--- src/rtl/mem_arb_pkg.sv ---
// Shared types for the unified-memory arbiter: FSM states, requester ids and
// the byte-to-word address offset.
package mem_arb_pkg;
  typedef enum logic {ST_IDLE, ST_BUSY} arb_state_t;
  typedef enum logic {REQ_I, REQ_D} req_id_t;
  localparam int WORD_OFF = 2;
endpackage

--- src/rtl/rr_arb2.sv ---
// Two-way round-robin arbiter. Bit 0 is the fetch port, bit 1 the load/store port.
// On a tie the port that did not win last time is granted.
module rr_arb2
  import mem_arb_pkg::*;
(
  input  logic [1:0] req,
  input  logic       grant_en,
  input  logic       rr_last,
  output logic [1:0] gnt
);

  always_comb begin
    gnt = 2'b00;
    if (grant_en) begin
      if (req == 2'b11) gnt = (rr_last == REQ_I) ? 2'b10 : 2'b01;
      else              gnt = req;
    end
  end

endmodule

--- src/rtl/mem_arbiter.sv ---
// Shares one single-port unified memory between the core's fetch and load/store
// ports: round-robin grant, one outstanding access, fixed-latency response.
module mem_arbiter
  import mem_arb_pkg::*;
#(
  parameter int ADDR_W  = 32,
  parameter int DATA_W  = 32,
  parameter int MEM_LAT = 1,
  parameter int CNT_W   = 16
) (
  input  logic                  clk,
  input  logic                  rst,
  input  logic                  i_req_valid,
  output logic                  i_req_ready,
  input  logic [ADDR_W-1:0]     i_addr,
  output logic                  i_resp_valid,
  output logic [DATA_W-1:0]     i_rdata,
  input  logic                  d_req_valid,
  output logic                  d_req_ready,
  input  logic [DATA_W/8-1:0]   d_we,
  input  logic [ADDR_W-1:0]     d_addr,
  input  logic [DATA_W-1:0]     d_wdata,
  output logic                  d_resp_valid,
  output logic [DATA_W-1:0]     d_rdata,
  output logic                  mem_en,
  output logic [DATA_W/8-1:0]   mem_we,
  output logic [ADDR_W-3:0]     mem_addr,
  output logic [DATA_W-1:0]     mem_wdata,
  input  logic [DATA_W-1:0]     mem_rdata,
  output logic [CNT_W-1:0]      conflict_cnt
);

  localparam int LAT_W = (MEM_LAT > 1) ? $clog2(MEM_LAT) : 1;

  arb_state_t       state, state_nxt;
  req_id_t          owner, rr_last;
  logic             owner_st;
  logic [LAT_W-1:0] lat_cnt;
  logic [1:0]       gnt;
  logic             grant_en, any_gnt, resp_fire, both_valid;
  logic             unused_addr_lsb;

  // Alignment is guaranteed by the core; the byte offset bits are dropped.
  assign unused_addr_lsb = ^{i_addr[WORD_OFF-1:0], d_addr[WORD_OFF-1:0]};

  // Grants are suppressed while reset is high so every strobe reads 0 in that cycle.
  assign grant_en   = (state == ST_IDLE) && !rst;
  assign any_gnt    = |gnt;
  assign both_valid = i_req_valid && d_req_valid;
  assign resp_fire  = (state == ST_BUSY) && (lat_cnt == '0) && !rst;

  rr_arb2 u_rr (
    .req      ({d_req_valid, i_req_valid}),
    .grant_en (grant_en),
    .rr_last  (rr_last),
    .gnt      (gnt)
  );

  always_comb begin
    state_nxt    = state;
    i_req_ready  = gnt[REQ_I];
    d_req_ready  = gnt[REQ_D];
    mem_en       = any_gnt;
    mem_we       = '0;
    mem_addr     = '0;
    mem_wdata    = '0;
    i_resp_valid = 1'b0;
    d_resp_valid = 1'b0;
    i_rdata      = '0;
    d_rdata      = '0;

    if (gnt[REQ_D]) begin
      mem_we    = d_we;
      mem_addr  = d_addr[ADDR_W-1:WORD_OFF];
      mem_wdata = d_wdata;
    end else if (gnt[REQ_I]) begin
      mem_addr  = i_addr[ADDR_W-1:WORD_OFF];
    end

    if (resp_fire) begin
      if (owner == REQ_I) begin
        i_resp_valid = 1'b1;
        i_rdata      = mem_rdata;
      end else begin
        d_resp_valid = 1'b1;
        // Store completions carry no data.
        d_rdata      = owner_st ? '0 : mem_rdata;
      end
    end

    case (state)
      ST_IDLE: if (any_gnt) state_nxt = ST_BUSY;
      ST_BUSY: if (lat_cnt == '0) state_nxt = ST_IDLE;
      default: state_nxt = ST_IDLE;
    endcase
  end

  always_ff @(posedge clk) begin
    if (rst) begin
      state        <= ST_IDLE;
      owner        <= REQ_I;
      rr_last      <= REQ_I;
      owner_st     <= 1'b0;
      lat_cnt      <= '0;
      conflict_cnt <= '0;
    end else begin
      state <= state_nxt;
      if (any_gnt) begin
        owner    <= gnt[REQ_D] ? REQ_D : REQ_I;
        rr_last  <= gnt[REQ_D] ? REQ_D : REQ_I;
        owner_st <= gnt[REQ_D] && (|d_we);
        lat_cnt  <= LAT_W'(MEM_LAT - 1);
      end else if (state == ST_BUSY && lat_cnt != '0) begin
        lat_cnt  <= lat_cnt - LAT_W'(1);
      end
      if (state == ST_IDLE && both_valid && conflict_cnt != {CNT_W{1'b1}})
        conflict_cnt <= conflict_cnt + CNT_W'(1);
    end
  end

endmodule

--- config.mk ---
export PLATFORM = asap7
export DESIGN_NAME = mem_arbiter
export DESIGN_NICKNAME = d
export VERILOG_FILES = /design/src/rtl/mem_arb_pkg.sv /design/src/rtl/rr_arb2.sv /design/src/rtl/mem_arbiter.sv
export SDC_FILE = /design/constraint.sdc
export NUM_CORES = 1
export LEC_CHECK = 0
export BUFFER_PORTS_ARGS = -buffer_cell BUFx4_ASAP7_75t_R
export CORE_AREA = 1 1 10.5 10.7
export CORNER = WC
export DETAILED_ROUTE_END_ITERATION = 6
export DIE_AREA = 0 0 11.5 11.7
export PLACE_DENSITY = 0.81
export SKIP_LAST_GASP = 1
export SYNTH_ARGS = -nofsm -noshare
export SYNTH_HDL_FRONTEND = slang
export SYNTH_SLANG_ARGS = --single-unit
--- constraint.sdc ---
# times in ps, capacitances in fF
create_clock -name clk -period 480 [get_ports clk]
set_input_delay 96 -clock clk [delete_from_list [all_inputs] [get_ports clk]]
set_output_delay 96 -clock clk [all_outputs]
set_load 10 [all_outputs]
==> run_results.csv, run 1 <==
group,metric,value,unit
layout,register_area,5.83,sq um
drt,route.detailed.drc,0,
synth,post_synth_inst_count,293,
synth,share_of_the_synthesized_netlist_area_taken_by_xor_and_xnor_gates,0,
run_status,violations,"negative setup slack",
drt,drt-total-wl,1.88,mm
pwr,p_sw_frac,0.409,
pwr,static-leakage-power,1960,nW
synth,synthesis.yosys.warnings,1,
synth,synth-compound-area-share,0.224,
global_routing,first_pass_grt_wire_length,2.28,mm
worst_setup_path,critical_path_fanout_max,16,
drt,detail_route.vias_per_cell,6.89,
layout,layout.cell_area.non_filler,78.9,sq um
layout,final_nets,727,
floorplanning,floorplan.die.width,11.5,microns
drt,firstDrtPassIters,4,
floorplanning,core,89.3,sq um
floorplanning,floorplan.io_pins,287,
layout,layout_common_cells,"BUFx4_ASAP7_75t_R (150), BUFx6f_ASAP7_75t_R (110), AND2x4_ASAP7_75t_R (48), BUFx12f_ASAP7_75t_R (40), AND3x1_ASAP7_75t_R (35)",
timing,slew_at_the_pin_closest_to_its_max_slew_limit,88.3,ps
floorplanning,placement_rows,35,
pwr,sequential_fraction_of_design_power,0.209,
flow_run,cap_violations,0,
floorplanning,floorplan.initialDensity,0.353,
clocking,tritoncts,"done",
timing,worst_slew_margin_rel,0.724,
synth,postSynthAreaPerCell,0.108,sq um
timing,fin_worst_skew,7.03,ps
clocking,path_clk_slew,57,ps
drt,dr_total_vias,4547,
min_path,hold_path_class,"primary input to flip-flop",
run_status,run_status,"finished, violations left",
synth,seq_area_frac_synth,0.185,
synth,yosys_register_bits,20,
pwr,power-per-cell-area,2450,nW/um^2
worst_setup_path,worstSetupPathType,"flip-flop to primary output",
layout,area_delta_synth_final,150,%
worst_setup_path,wp_data_arrival,427,ps
worst_setup_path,timing.critical_path.to_type,"primary output",
synth,netlist-cell-type-count,28,
clocking,cts.hold.buffers_added,0,
timing,final.min_clock_period,523,ps
layout,antenna-diode-count,0,
global_routing,global_route.overflow_total,0,
timing,final_hold_viol_count,0,
clocking,worstSkewPairLatency,70,ps
clocking,clock-root-buffer,"BUFx2_ASAP7_75t_R",
synth,netlist_area,31.6,sq um
floorplanning,fp.dieArea,135,sq um
pwr,vdd_drop_max,0.00106,V
synth,synth_simple_gate_area_frac,0.485,
timing,final-max-slew-violation-count,0,
global_routing,grt_start_max_net_pins,34,
place,gpl.final_weighted_congestion,0.600,
timing,final.period_utilization,1.09,
layout,filler_cell_count,314,
synth,synth_fa_ha_area_frac,0,
worst_setup_path,worst-endpoint-required,384,ps
drt,initialDrtViolationCount,73,
clocking,cts_max_path_buffers,2,
pwr,p_int,0.000112,W
place,place.detailed.hpwl,1.24,mm
timing,fmax,1.91,GHz
place,portBuffers,282,
timing,timing.final.ws_setup,-42.7,ps
clocking,h_tree_lvls,1,
clocking,number_of_buffers_added_by_the_clock_tree_synthesis_step,3,
drt,avgRoutedWirePerCell,2.85,microns
timing,final_setup_viols,122,
pwr,power.net_switching,0.0000789,W
synth,mappedNetlistNets,429,
timing,grt_setup_unrepaired,"yes",
place,placement.cell_area,62.2,sq um
global_routing,grt_usage,0.131,
global_routing,grt_pass1_vias,4044,
layout,drive_gt1_frac,0.769,
layout,area_of_the_multi_input_gates,25.8,sq um
pwr,design_power_total,0.000193,W
clocking,cts_sinks,20,
pwr,power.share.clock,0.105,
pwr,comb_power_share,0.686,
drt,postRouteAntennaNets,0,
floorplanning,fp.dieH,11.7,microns
worst_setup_path,startpoint_type,"flip-flop",
layout,most_common_cell_after_layout_fill_and_taps_aside,"BUFx4_ASAP7_75t_R",
synth,dominant_combinational_cell_family_by_area_after_synthesis,"simple AND/OR/NAND/NOR gates",
==> critical path, stage by stage, from the launching register on <==
cell                  delay, ps
DFFHQNx1_ASAP7_75t_R        103
INVx2_ASAP7_75t_R            22
BUFx3_ASAP7_75t_R            29
AND4x2_ASAP7_75t_R           66
BUFx6f_ASAP7_75t_R           43
AND3x1_ASAP7_75t_R           49
BUFx6f_ASAP7_75t_R           40
==> Yosys cell counts, drive strengths merged <==
library cell | count | share of area
AND3 | 40 | 0.11
AND5 | 4 | 0.015
OA21 | 5 | 0.016
AO21 | 9 | 0.025
NAND2 | 8 | 0.022
NOR3 | 4 | 0.020
NAND3 | 3 | 0.019
OA211 | 6 | 0.022
AOI211 | 3 | 0.017
AND4 | 4 | 0.013
OR4 | 7 | 0.024
AO22 | 30 | 0.12
NOR2 | 11 | 0.030
OR3 | 7 | 0.019
AOI21 | 2 | 0.0074
OR5 | 3 | 0.011
AND2 | 68 | 0.19
AO221 | 1 | 0.0046
BUF | 30 | 0.075
DFFHQN | 20 | 0.18
OAI21 | 2 | 0.0074
OR2 | 3 | 0.0083
INV | 23 | 0.032
==> final cells by class <==
class / instances / share of cell area
repair buffers: 323 / 0.556
multi-input cells: 220 / 0.327
flip-flops and latches: 20 / 0.0739
well taps: 70 / 0.0259
inverters: 23 / 0.0131
clock buffers: 4 / 0.00425
==> cells by family (layout without fill, tap and decap cells) <==
logic type / after synthesis / count (layout)
and+or+nand+nor: 162 / 162
AOI/OAI and AO/OA: 58 / 58
buffers and inverters: 53 / 350
DFF: 20 / 20
==> state kept, by name, indices dropped and copies added (netlist names) <==
| name | cells |
|---|---|
| conflict_cnt | 16 |
| rr_last | 1 |
| state | 1 |
| lat_cnt | 1 |
| owner_st | 1 |
==> per-stage QoR <==
step | utilization | worst slack (ps) | std cells | TNS (ps) | hold WS, ps
2_1_floorplan | - | -21.9 | 293 | -197 | 95.5
3_5_place_dp | 0.696 | 0.552 | 630 | 0 | 103
5_1_grt | 0.883 | -53.6 | 660 | -4622 | 68.6
6_report | 0.883 | -42.7 | 660 | -3179 | 70.4
4_1_cts | 0.753 | -29.9 | 644 | -2954 | 69.3
3_3_place_gp | 0.696 | 5.29 | 630 | 0 | 99.5
==> path summary, 6_finish.rpt <==
check,cells after the start,start,slack [ps],end
setup / recovery,6,rr_last$_SDFFE_PP0P_,-43,d_rdata[4]
setup reg to reg,4,conflict_cnt[0]$_SDFFE_PP0P_,60,conflict_cnt[2]$_SDFFE_PP0P_
hold reg to reg,2,conflict_cnt[15]$_SDFFE_PP0P_,107,conflict_cnt[15]$_SDFFE_PP0P_
hold / removal,3,d_req_valid,70,lat_cnt$_SDFFE_PP0P_
==> layer usage <==
metal  global-route usage  vias to the layer above  wire (microns)
M7                      0                        -               0
M6                      0                        0               0
M5                 0.0647                        0             130
M4                 0.0850                      140             328
M3                  0.242                      509             859
M2                  0.256                     2284             565
M1                      -                     1614               -
==> power by group through the flow <==
stage	clock (W)	combinational [W]	sequential [W]
after floorplan	0	0.0000585	0.0000418
after global placement	0	0.000101	0.0000420
after detailed placement	0	0.000102	0.0000420
after CTS	0.0000203	0.000112	0.0000402
after global routing	0.0000213	0.000135	0.0000404
final	0.0000203	0.000132	0.0000403
==> repair_timing <==
| action | CTS | global route |
|---|---|---|
| cloned | 7 | 7 |
| resized for setup | 173 | 231 |
| setup buffers | 3 | 9 |
| endpoints found under the setup margin | 132 | 135 |
| pin swaps | 36 | 13 |
Power figures use the tool's default switching activity.
==> run 2: changes to the inputs <==
- PLACE_DENSITY: 0.81 -> 0.93
==> run_results.csv, run 2 (synthesis gave the netlist of run 1 again) <==
group,metric,value,unit
run_status,run_status,"finished, violations left",
run_status,violations,"negative setup slack",
worst_setup_path,worstSetupPathType,"flip-flop to primary output",
worst_setup_path,timing.critical_path.to_type,"primary output",
layout,filler_cell_count,358,
floorplanning,fp.dieArea,135,sq um
worst_setup_path,timing.rr.start,"conflict_cnt[0]$_SDFFE_PP0P_",
pwr,p_int,0.000100,W
drt,initialDrtViolationCount,76,
layout,largest_register_ff_count,16,
timing,worst_slew_margin_rel,0.631,
floorplanning,floorplan.io_pins,287,
pwr,sequential_fraction_of_design_power,0.229,
place,portBuffers,282,
layout,area_delta_synth_final,123,%
global_routing,grt_pass1_vias,3998,
timing,timing.final.ws_setup,-34.1,ps
timing,fmax,1.95,GHz
layout,largest-register,"conflict_cnt",
layout,final_nets,720,
place,place.detailed.hpwl,1.21,mm
layout,drive_gt1_frac,0.742,
drt,drt-total-wl,1.65,mm
drt,route.detailed.drc,0,
layout,register_area,5.83,sq um
layout,layout.cell_area.non_filler,70.5,sq um
clocking,cts_sinks,20,
flow_run,cap_violations,0,
place,numPlacedInstances,629,
layout,most_common_cell_after_layout_fill_and_taps_aside,"BUFx4_ASAP7_75t_R",
clocking,worstSkewPairLatency,69,ps
layout,antenna-diode-count,0,
layout,area_of_the_multi_input_gates,23.3,sq um
global_routing,global_route.overflow_total,0,
worst_setup_path,startpoint_type,"flip-flop",
worst_setup_path,critPathCapture,"mem_addr[25]",
clocking,h_tree_lvls,1,
pwr,power-per-cell-area,2490,nW/um^2
global_routing,grt_start_max_net_pins,42,
pwr,power.share.clock,0.094,
worst_setup_path,wp_data_arrival,418,ps
clocking,cts_max_path_buffers,2,
layout,layout_common_cells,"BUFx4_ASAP7_75t_R (182), BUFx6f_ASAP7_75t_R (77), AND2x2_ASAP7_75t_R (57), AND3x1_ASAP7_75t_R (36), BUFx4f_ASAP7_75t_R (24)",
global_routing,first_pass_grt_wire_length,2.11,mm
timing,final_hold_viol_count,0,
clocking,tritoncts,"done",
floorplanning,core,89.3,sq um
pwr,power.net_switching,0.0000738,W
place,placement.cell_area,62.1,sq um
timing,final-max-slew-violation-count,0,
worst_setup_path,worst-endpoint-required,384,ps
worst_setup_path,timing.rr.end,"conflict_cnt[3]$_SDFFE_PP0P_",
floorplanning,fp.dieH,11.7,microns
worst_setup_path,critical_path_fanout_max,8,
global_routing,grt_usage,0.121,
pwr,vdd_drop_max,0.000860,V
floorplanning,placement_rows,35,
pwr,comb_power_share,0.678,
timing,final.min_clock_period,514,ps
layout,final-instance-count-excl-fill,652,
worst_setup_path,timing.critical_path.from,"state$_SDFF_PP0_",
pwr,p_sw_frac,0.420,
drt,firstDrtPassIters,4,
timing,slew_at_the_pin_closest_to_its_max_slew_limit,118,ps
worst_setup_path,ff2ff_setup_slack,69,ps
drt,avgRoutedWirePerCell,2.52,microns
clocking,number_of_buffers_added_by_the_clock_tree_synthesis_step,3,
drt,detail_route.vias_per_cell,6.58,
clocking,path_clk_slew,51,ps
drt,postRouteAntennaNets,0,
timing,final_setup_viols,126,
clocking,cts.hold.buffers_added,0,
min_path,hold_path_class,"primary input to flip-flop",
timing,grt_setup_unrepaired,"yes",
timing,fin_worst_skew,5.89,ps
floorplanning,floorplan.die.width,11.5,microns
pwr,static-leakage-power,1570,nW
floorplanning,floorplan.initialDensity,0.353,
clocking,clock-root-buffer,"BUFx2_ASAP7_75t_R",
drt,dr_total_vias,4288,
worst_setup_path,reg2regPathDepth,4,
timing,final.period_utilization,1.07,
place,gpl.final_weighted_congestion,0.602,
[run 2: cell types whose count changed in the layout (fill, tap and decap cells not counted), sizes merged]
cell  change
BUF       -8
[run 2: how the worst min path moves through the flow]
stage / start / end / slack, ps / cells after the start
finish: i_req_valid / lat_cnt$_SDFFE_PP0P_ / 80 / 3
global route: i_req_valid / lat_cnt$_SDFFE_PP0P_ / 76 / 3
CTS: i_req_valid / lat_cnt$_SDFFE_PP0P_ / 76 / 3
detailed placement: rr_last$_SDFFE_PP0P_ / rr_last$_SDFFE_PP0P_ / 103 / 1
global placement: rr_last$_SDFFE_PP0P_ / rr_last$_SDFFE_PP0P_ / 99 / 1
floorplan: rr_last$_SDFFE_PP0P_ / rr_last$_SDFFE_PP0P_ / 95 / 1
[run 2: cell type report]
class                           instances  share of cell area
Inverter                               23              0.0147
Timing Repair Buffer                  316               0.540
Multi-Input combinational cell        220               0.331
Clock buffer                            3             0.00310
Sequential cell                        20              0.0828
Tap cell                               70              0.0290
[run 2: critical path, cell delays in order (launching register included)]
cell and delay, ps:
DFFHQNx1_ASAP7_75t_R 110, BUFx3_ASAP7_75t_R 41, AND4x2_ASAP7_75t_R 61, BUFx6f_ASAP7_75t_R 36, BUFx12f_ASAP7_75t_R 26, AO22x2_ASAP7_75t_R 36, BUFx6f_ASAP7_75t_R 36
[run 2: routing by layer]
layer | GRT usage | wire length, microns | up-vias | part of all wire
M2 | 0.234 | 501 | 2112 | 0.30
M6 | 0.00232 | 1 | 0 | 0.00061
M7 | 0 | 0 | - | 0
M3 | 0.210 | 745 | 443 | 0.45
M5 | 0.0644 | 123 | 4 | 0.075
M1 | - | - | 1599 | -
M4 | 0.0938 | 274 | 130 | 0.17
[run 2: what timing repair did]
item / in CTS / in global routing
setup buffers: 3 / 9
setup endpoints to repair: 134 / 135
endpoints found under the hold margin: 0 / 0
resized for setup: 35 / 200
gates cloned: 1 / 7
pin swaps: 0 / 27
[run 2: power by group through the flow]
| stage | Clock, W | Sequential (W) | Combinational (W) |
|---|---|---|---|
| global route | 0.0000178 | 0.0000402 | 0.000121 |
| global placement | 0 | 0.0000418 | 0.000101 |
| floorplan | 0 | 0.0000418 | 0.0000585 |
| CTS | 0.0000166 | 0.0000401 | 0.000103 |
| finish | 0.0000165 | 0.0000402 | 0.000119 |
| detailed placement | 0 | 0.0000418 | 0.000102 |
[run 2: stage by stage]
| stage | util | total power (W) | setup slack, ps | setup TNS (ps) | hold slack [ps] |
|---|---|---|---|---|---|
| floorplan | - | 0.000100 | -21.9 | -197 | 95.5 |
| global placement | 0.695 | 0.000143 | 19.4 | 0 | 99.1 |
| detailed placement | 0.695 | 0.000144 | 15.3 | 0 | 103 |
| CTS | 0.709 | 0.000160 | -30.4 | -2896 | 76.3 |
| global route | 0.789 | 0.000179 | -43.4 | -4005 | 76.4 |
| finish | 0.789 | 0.000176 | -34.1 | -2608 | 80.4 |
==> run 3: changes to the inputs <==
- CORE_AREA: 1 1 10.5 10.7 -> 1 1 10.4 10.6
- CTS_BUF_LIST: not set -> BUFx4_ASAP7_75t_R
- DIE_AREA: 0 0 11.5 11.7 -> 0 0 11.4 11.6
- PLACE_DENSITY: 0.93 -> 0.94
- SKIP_LAST_GASP: 1 -> not set
==> run_results.csv, run 3 (synthesis gave the netlist of run 1 again) <==
group,metric,value,unit
floorplanning,floorplan.die.width,11.4,microns
layout,antenna-diode-count,0,
clocking,h_tree_lvls,1,
layout,final-instance-count-excl-fill,651,
timing,grt_setup_unrepaired,"yes",
worst_setup_path,timing.critical_path.cells,"NAND2x1 -> AOI211x1 -> BUFx6f -> BUFx12f -> AO22x2 -> BUFx6f",
worst_setup_path,timing.critical_path.to_type,"primary output",
timing,fin_worst_skew,4.43,ps
flow_run,cap_violations,0,
floorplanning,core,88.3,sq um
pwr,power.share.clock,0.121,
timing,final.min_clock_period,510,ps
global_routing,grt_pass1_vias,4202,
global_routing,global_route.overflow_total,0,
timing,final.period_utilization,1.06,
clocking,cts.hold.buffers_added,0,
clocking,tritoncts,"done",
layout,area_delta_synth_final,129,%
worst_setup_path,worstSetupPathType,"flip-flop to primary output",
layout,largest-register,"conflict_cnt",
timing,final_setup_viols,113,
drt,dr_total_vias,4415,
pwr,comb_power_share,0.662,
layout,largest_register_ff_count,16,
drt,firstDrtPassIters,3,
drt,avgRoutedWirePerCell,2.74,microns
drt,route.detailed.drc,0,
run_status,run_status,"finished, violations left",
min_path,hold_path_class,"primary input to flip-flop",
place,dp_worst_setup_slack,6.99,ps
global_routing,grt_start_max_net_pins,34,
clocking,number_of_buffers_added_by_the_clock_tree_synthesis_step,3,
drt,detail_route.vias_per_cell,6.78,
worst_setup_path,critical_path_fanout_max,21,
pwr,static-leakage-power,1680,nW
worst_setup_path,critical-path-top-delay-family,"buffers and inverters",
worst_setup_path,critical_path.most_common_cell,"BUFx6f_ASAP7_75t_R",
clocking,worstSkewPairLatency,76,ps
place,numPlacedInstances,629,
timing,worst_slew_margin_rel,0.601,
timing,final_hold_viol_count,0,
timing,final-max-slew-violation-count,0,
timing,slew_at_the_pin_closest_to_its_max_slew_limit,128,ps
global_routing,grt_usage,0.152,
clocking,cts_max_path_buffers,2,
clocking,clock-root-buffer,"BUFx4_ASAP7_75t_R",
drt,drt-total-wl,1.78,mm
timing,fmax,1.96,GHz
place,place.detailed.hpwl,1.26,mm
pwr,vdd_drop_max,0.00105,V
place,portBuffers,282,
layout,drive_gt1_frac,0.761,
pwr,power-per-cell-area,2560,nW/um^2
floorplanning,floorplan.io_pins,287,
pwr,sequential_fraction_of_design_power,0.217,
layout,final_nets,718,
clocking,path_clk_slew,37,ps
floorplanning,placement_rows,35,
worst_setup_path,wp_data_arrival,414,ps
worst_setup_path,startpoint_type,"flip-flop",
floorplanning,fp.dieArea,132,sq um
layout,filler_cell_count,319,
drt,postRouteAntennaNets,0,
worst_setup_path,largest_incremental_delay_on_the_critical_path,106,ps
run_status,violations,"negative setup slack",
place,gpl.final_weighted_congestion,0.642,
worst_setup_path,crit_slowest_cell,"DFFHQNx1_ASAP7_75t_R",
worst_setup_path,critPathBufInv,3,
pwr,power.net_switching,0.0000765,W
floorplanning,fp.dieH,11.6,microns
drt,initialDrtViolationCount,98,
layout,most_common_cell_after_layout_fill_and_taps_aside,"BUFx4_ASAP7_75t_R",
clocking,cts_sinks,20,
pwr,p_sw_frac,0.414,
floorplanning,floorplan.initialDensity,0.358,
pwr,p_int,0.000107,W
global_routing,first_pass_grt_wire_length,2.53,mm
timing,timing.final.ws_setup,-30.3,ps
layout,layout_common_cells,"BUFx4_ASAP7_75t_R (152), BUFx6f_ASAP7_75t_R (131), AND2x2_ASAP7_75t_R (57), AND3x1_ASAP7_75t_R (36), AO22x2_ASAP7_75t_R (30)",
worst_setup_path,worst-endpoint-required,384,ps
## run 3: cell types whose count changed in the layout (fill, tap and decap cells not counted), moves of 2 or more
| cell | previous run | this run |
|---|---|---|
| BUFx6f_ASAP7_75t_R | 77 | 131 |
| BUFx4_ASAP7_75t_R | 182 | 152 |
| BUFx4f_ASAP7_75t_R | 24 | 2 |
| AO22x1_ASAP7_75t_R | 12 | 0 |
| AO22x2_ASAP7_75t_R | 18 | 30 |
| BUFx12f_ASAP7_75t_R | 15 | 13 |
## run 3: path summary, 6_finish.rpt
path	from	endpoint	slack, ps	cells after the start
worst max-delay path	state$_SDFF_PP0_	mem_addr[3]	-30	6
worst min-delay path	rst	conflict_cnt[5]$_SDFFE_PP0P_	64	3
worst max register to register	state$_SDFF_PP0_	conflict_cnt[6]$_SDFFE_PP0P_	47	7
worst min register to register	conflict_cnt[15]$_SDFFE_PP0P_	conflict_cnt[15]$_SDFFE_PP0P_	109	2
## run 3: cell type report
class                   count  area (sq um)  area share
inverters                  23          1.02      0.0141
clock buffers               3         0.306     0.00424
multi-input cells         220          23.5       0.325
well taps                  70          2.04      0.0283
clock inverters             1        0.0729     0.00101
repair buffers            314          39.5       0.547
flip-flops and latches     20          5.83      0.0807
## run 3: power by group through the flow
stage	Sequential (W)	Combinational, W	Clock [W]
floorplan	0.0000418	0.0000585	0
global placement	0.0000418	0.000101	0
detailed placement	0.0000419	0.000102	0
CTS	0.0000401	0.000117	0.0000224
global route	0.0000402	0.000125	0.0000234
finish	0.0000401	0.000122	0.0000224
## run 3: metrics by stage
stage	setup TNS (ps)	hold slack [ps]	area [sq um]	utilization	total power [W]
after CTS	-1355	64.2	70.3	0.796	0.000180
final	-2166	64.1	72.2	0.818	0.000185
after detailed placement	0	101	62.0	0.703	0.000144
after global placement	0	98.3	62.0	0.703	0.000143
after floorplan	-197	95.5	32.3	-	0.000100
after global routing	-3305	65.5	72.2	0.818	0.000188
## run 3: timing repair
action                                 in CTS  in global routing
gates resized for setup                   301                 30
cloned                                      8                  0
endpoints found under the hold margin       0                  0
setup endpoints to repair                 134                135
setup buffers                               8                  2
pin swaps                                  45                 20
## run 3: layer usage
metal  up-vias  part of all wire  track usage  wire, microns
M5           2             0.076       0.0713            135
M3         453              0.45        0.289            807
M6           0           0.00056      0.00141              1
M1        1596                 -            -              -
M7           -                 0            0              0
M4         127              0.17        0.109            311
M2        2237              0.30        0.280            528
## run 3: worst register-to-register path, stage by stage (launching register included)
cell	delay [ps]
DFFHQNx1_ASAP7_75t_R	106
BUFx2_ASAP7_75t_R	45
BUFx2_ASAP7_75t_R	31
BUFx2_ASAP7_75t_R	39
NAND3x2_ASAP7_75t_R	46
NOR3x1_ASAP7_75t_R	68
AO21x1_ASAP7_75t_R	46
OA211x2_ASAP7_75t_R	52
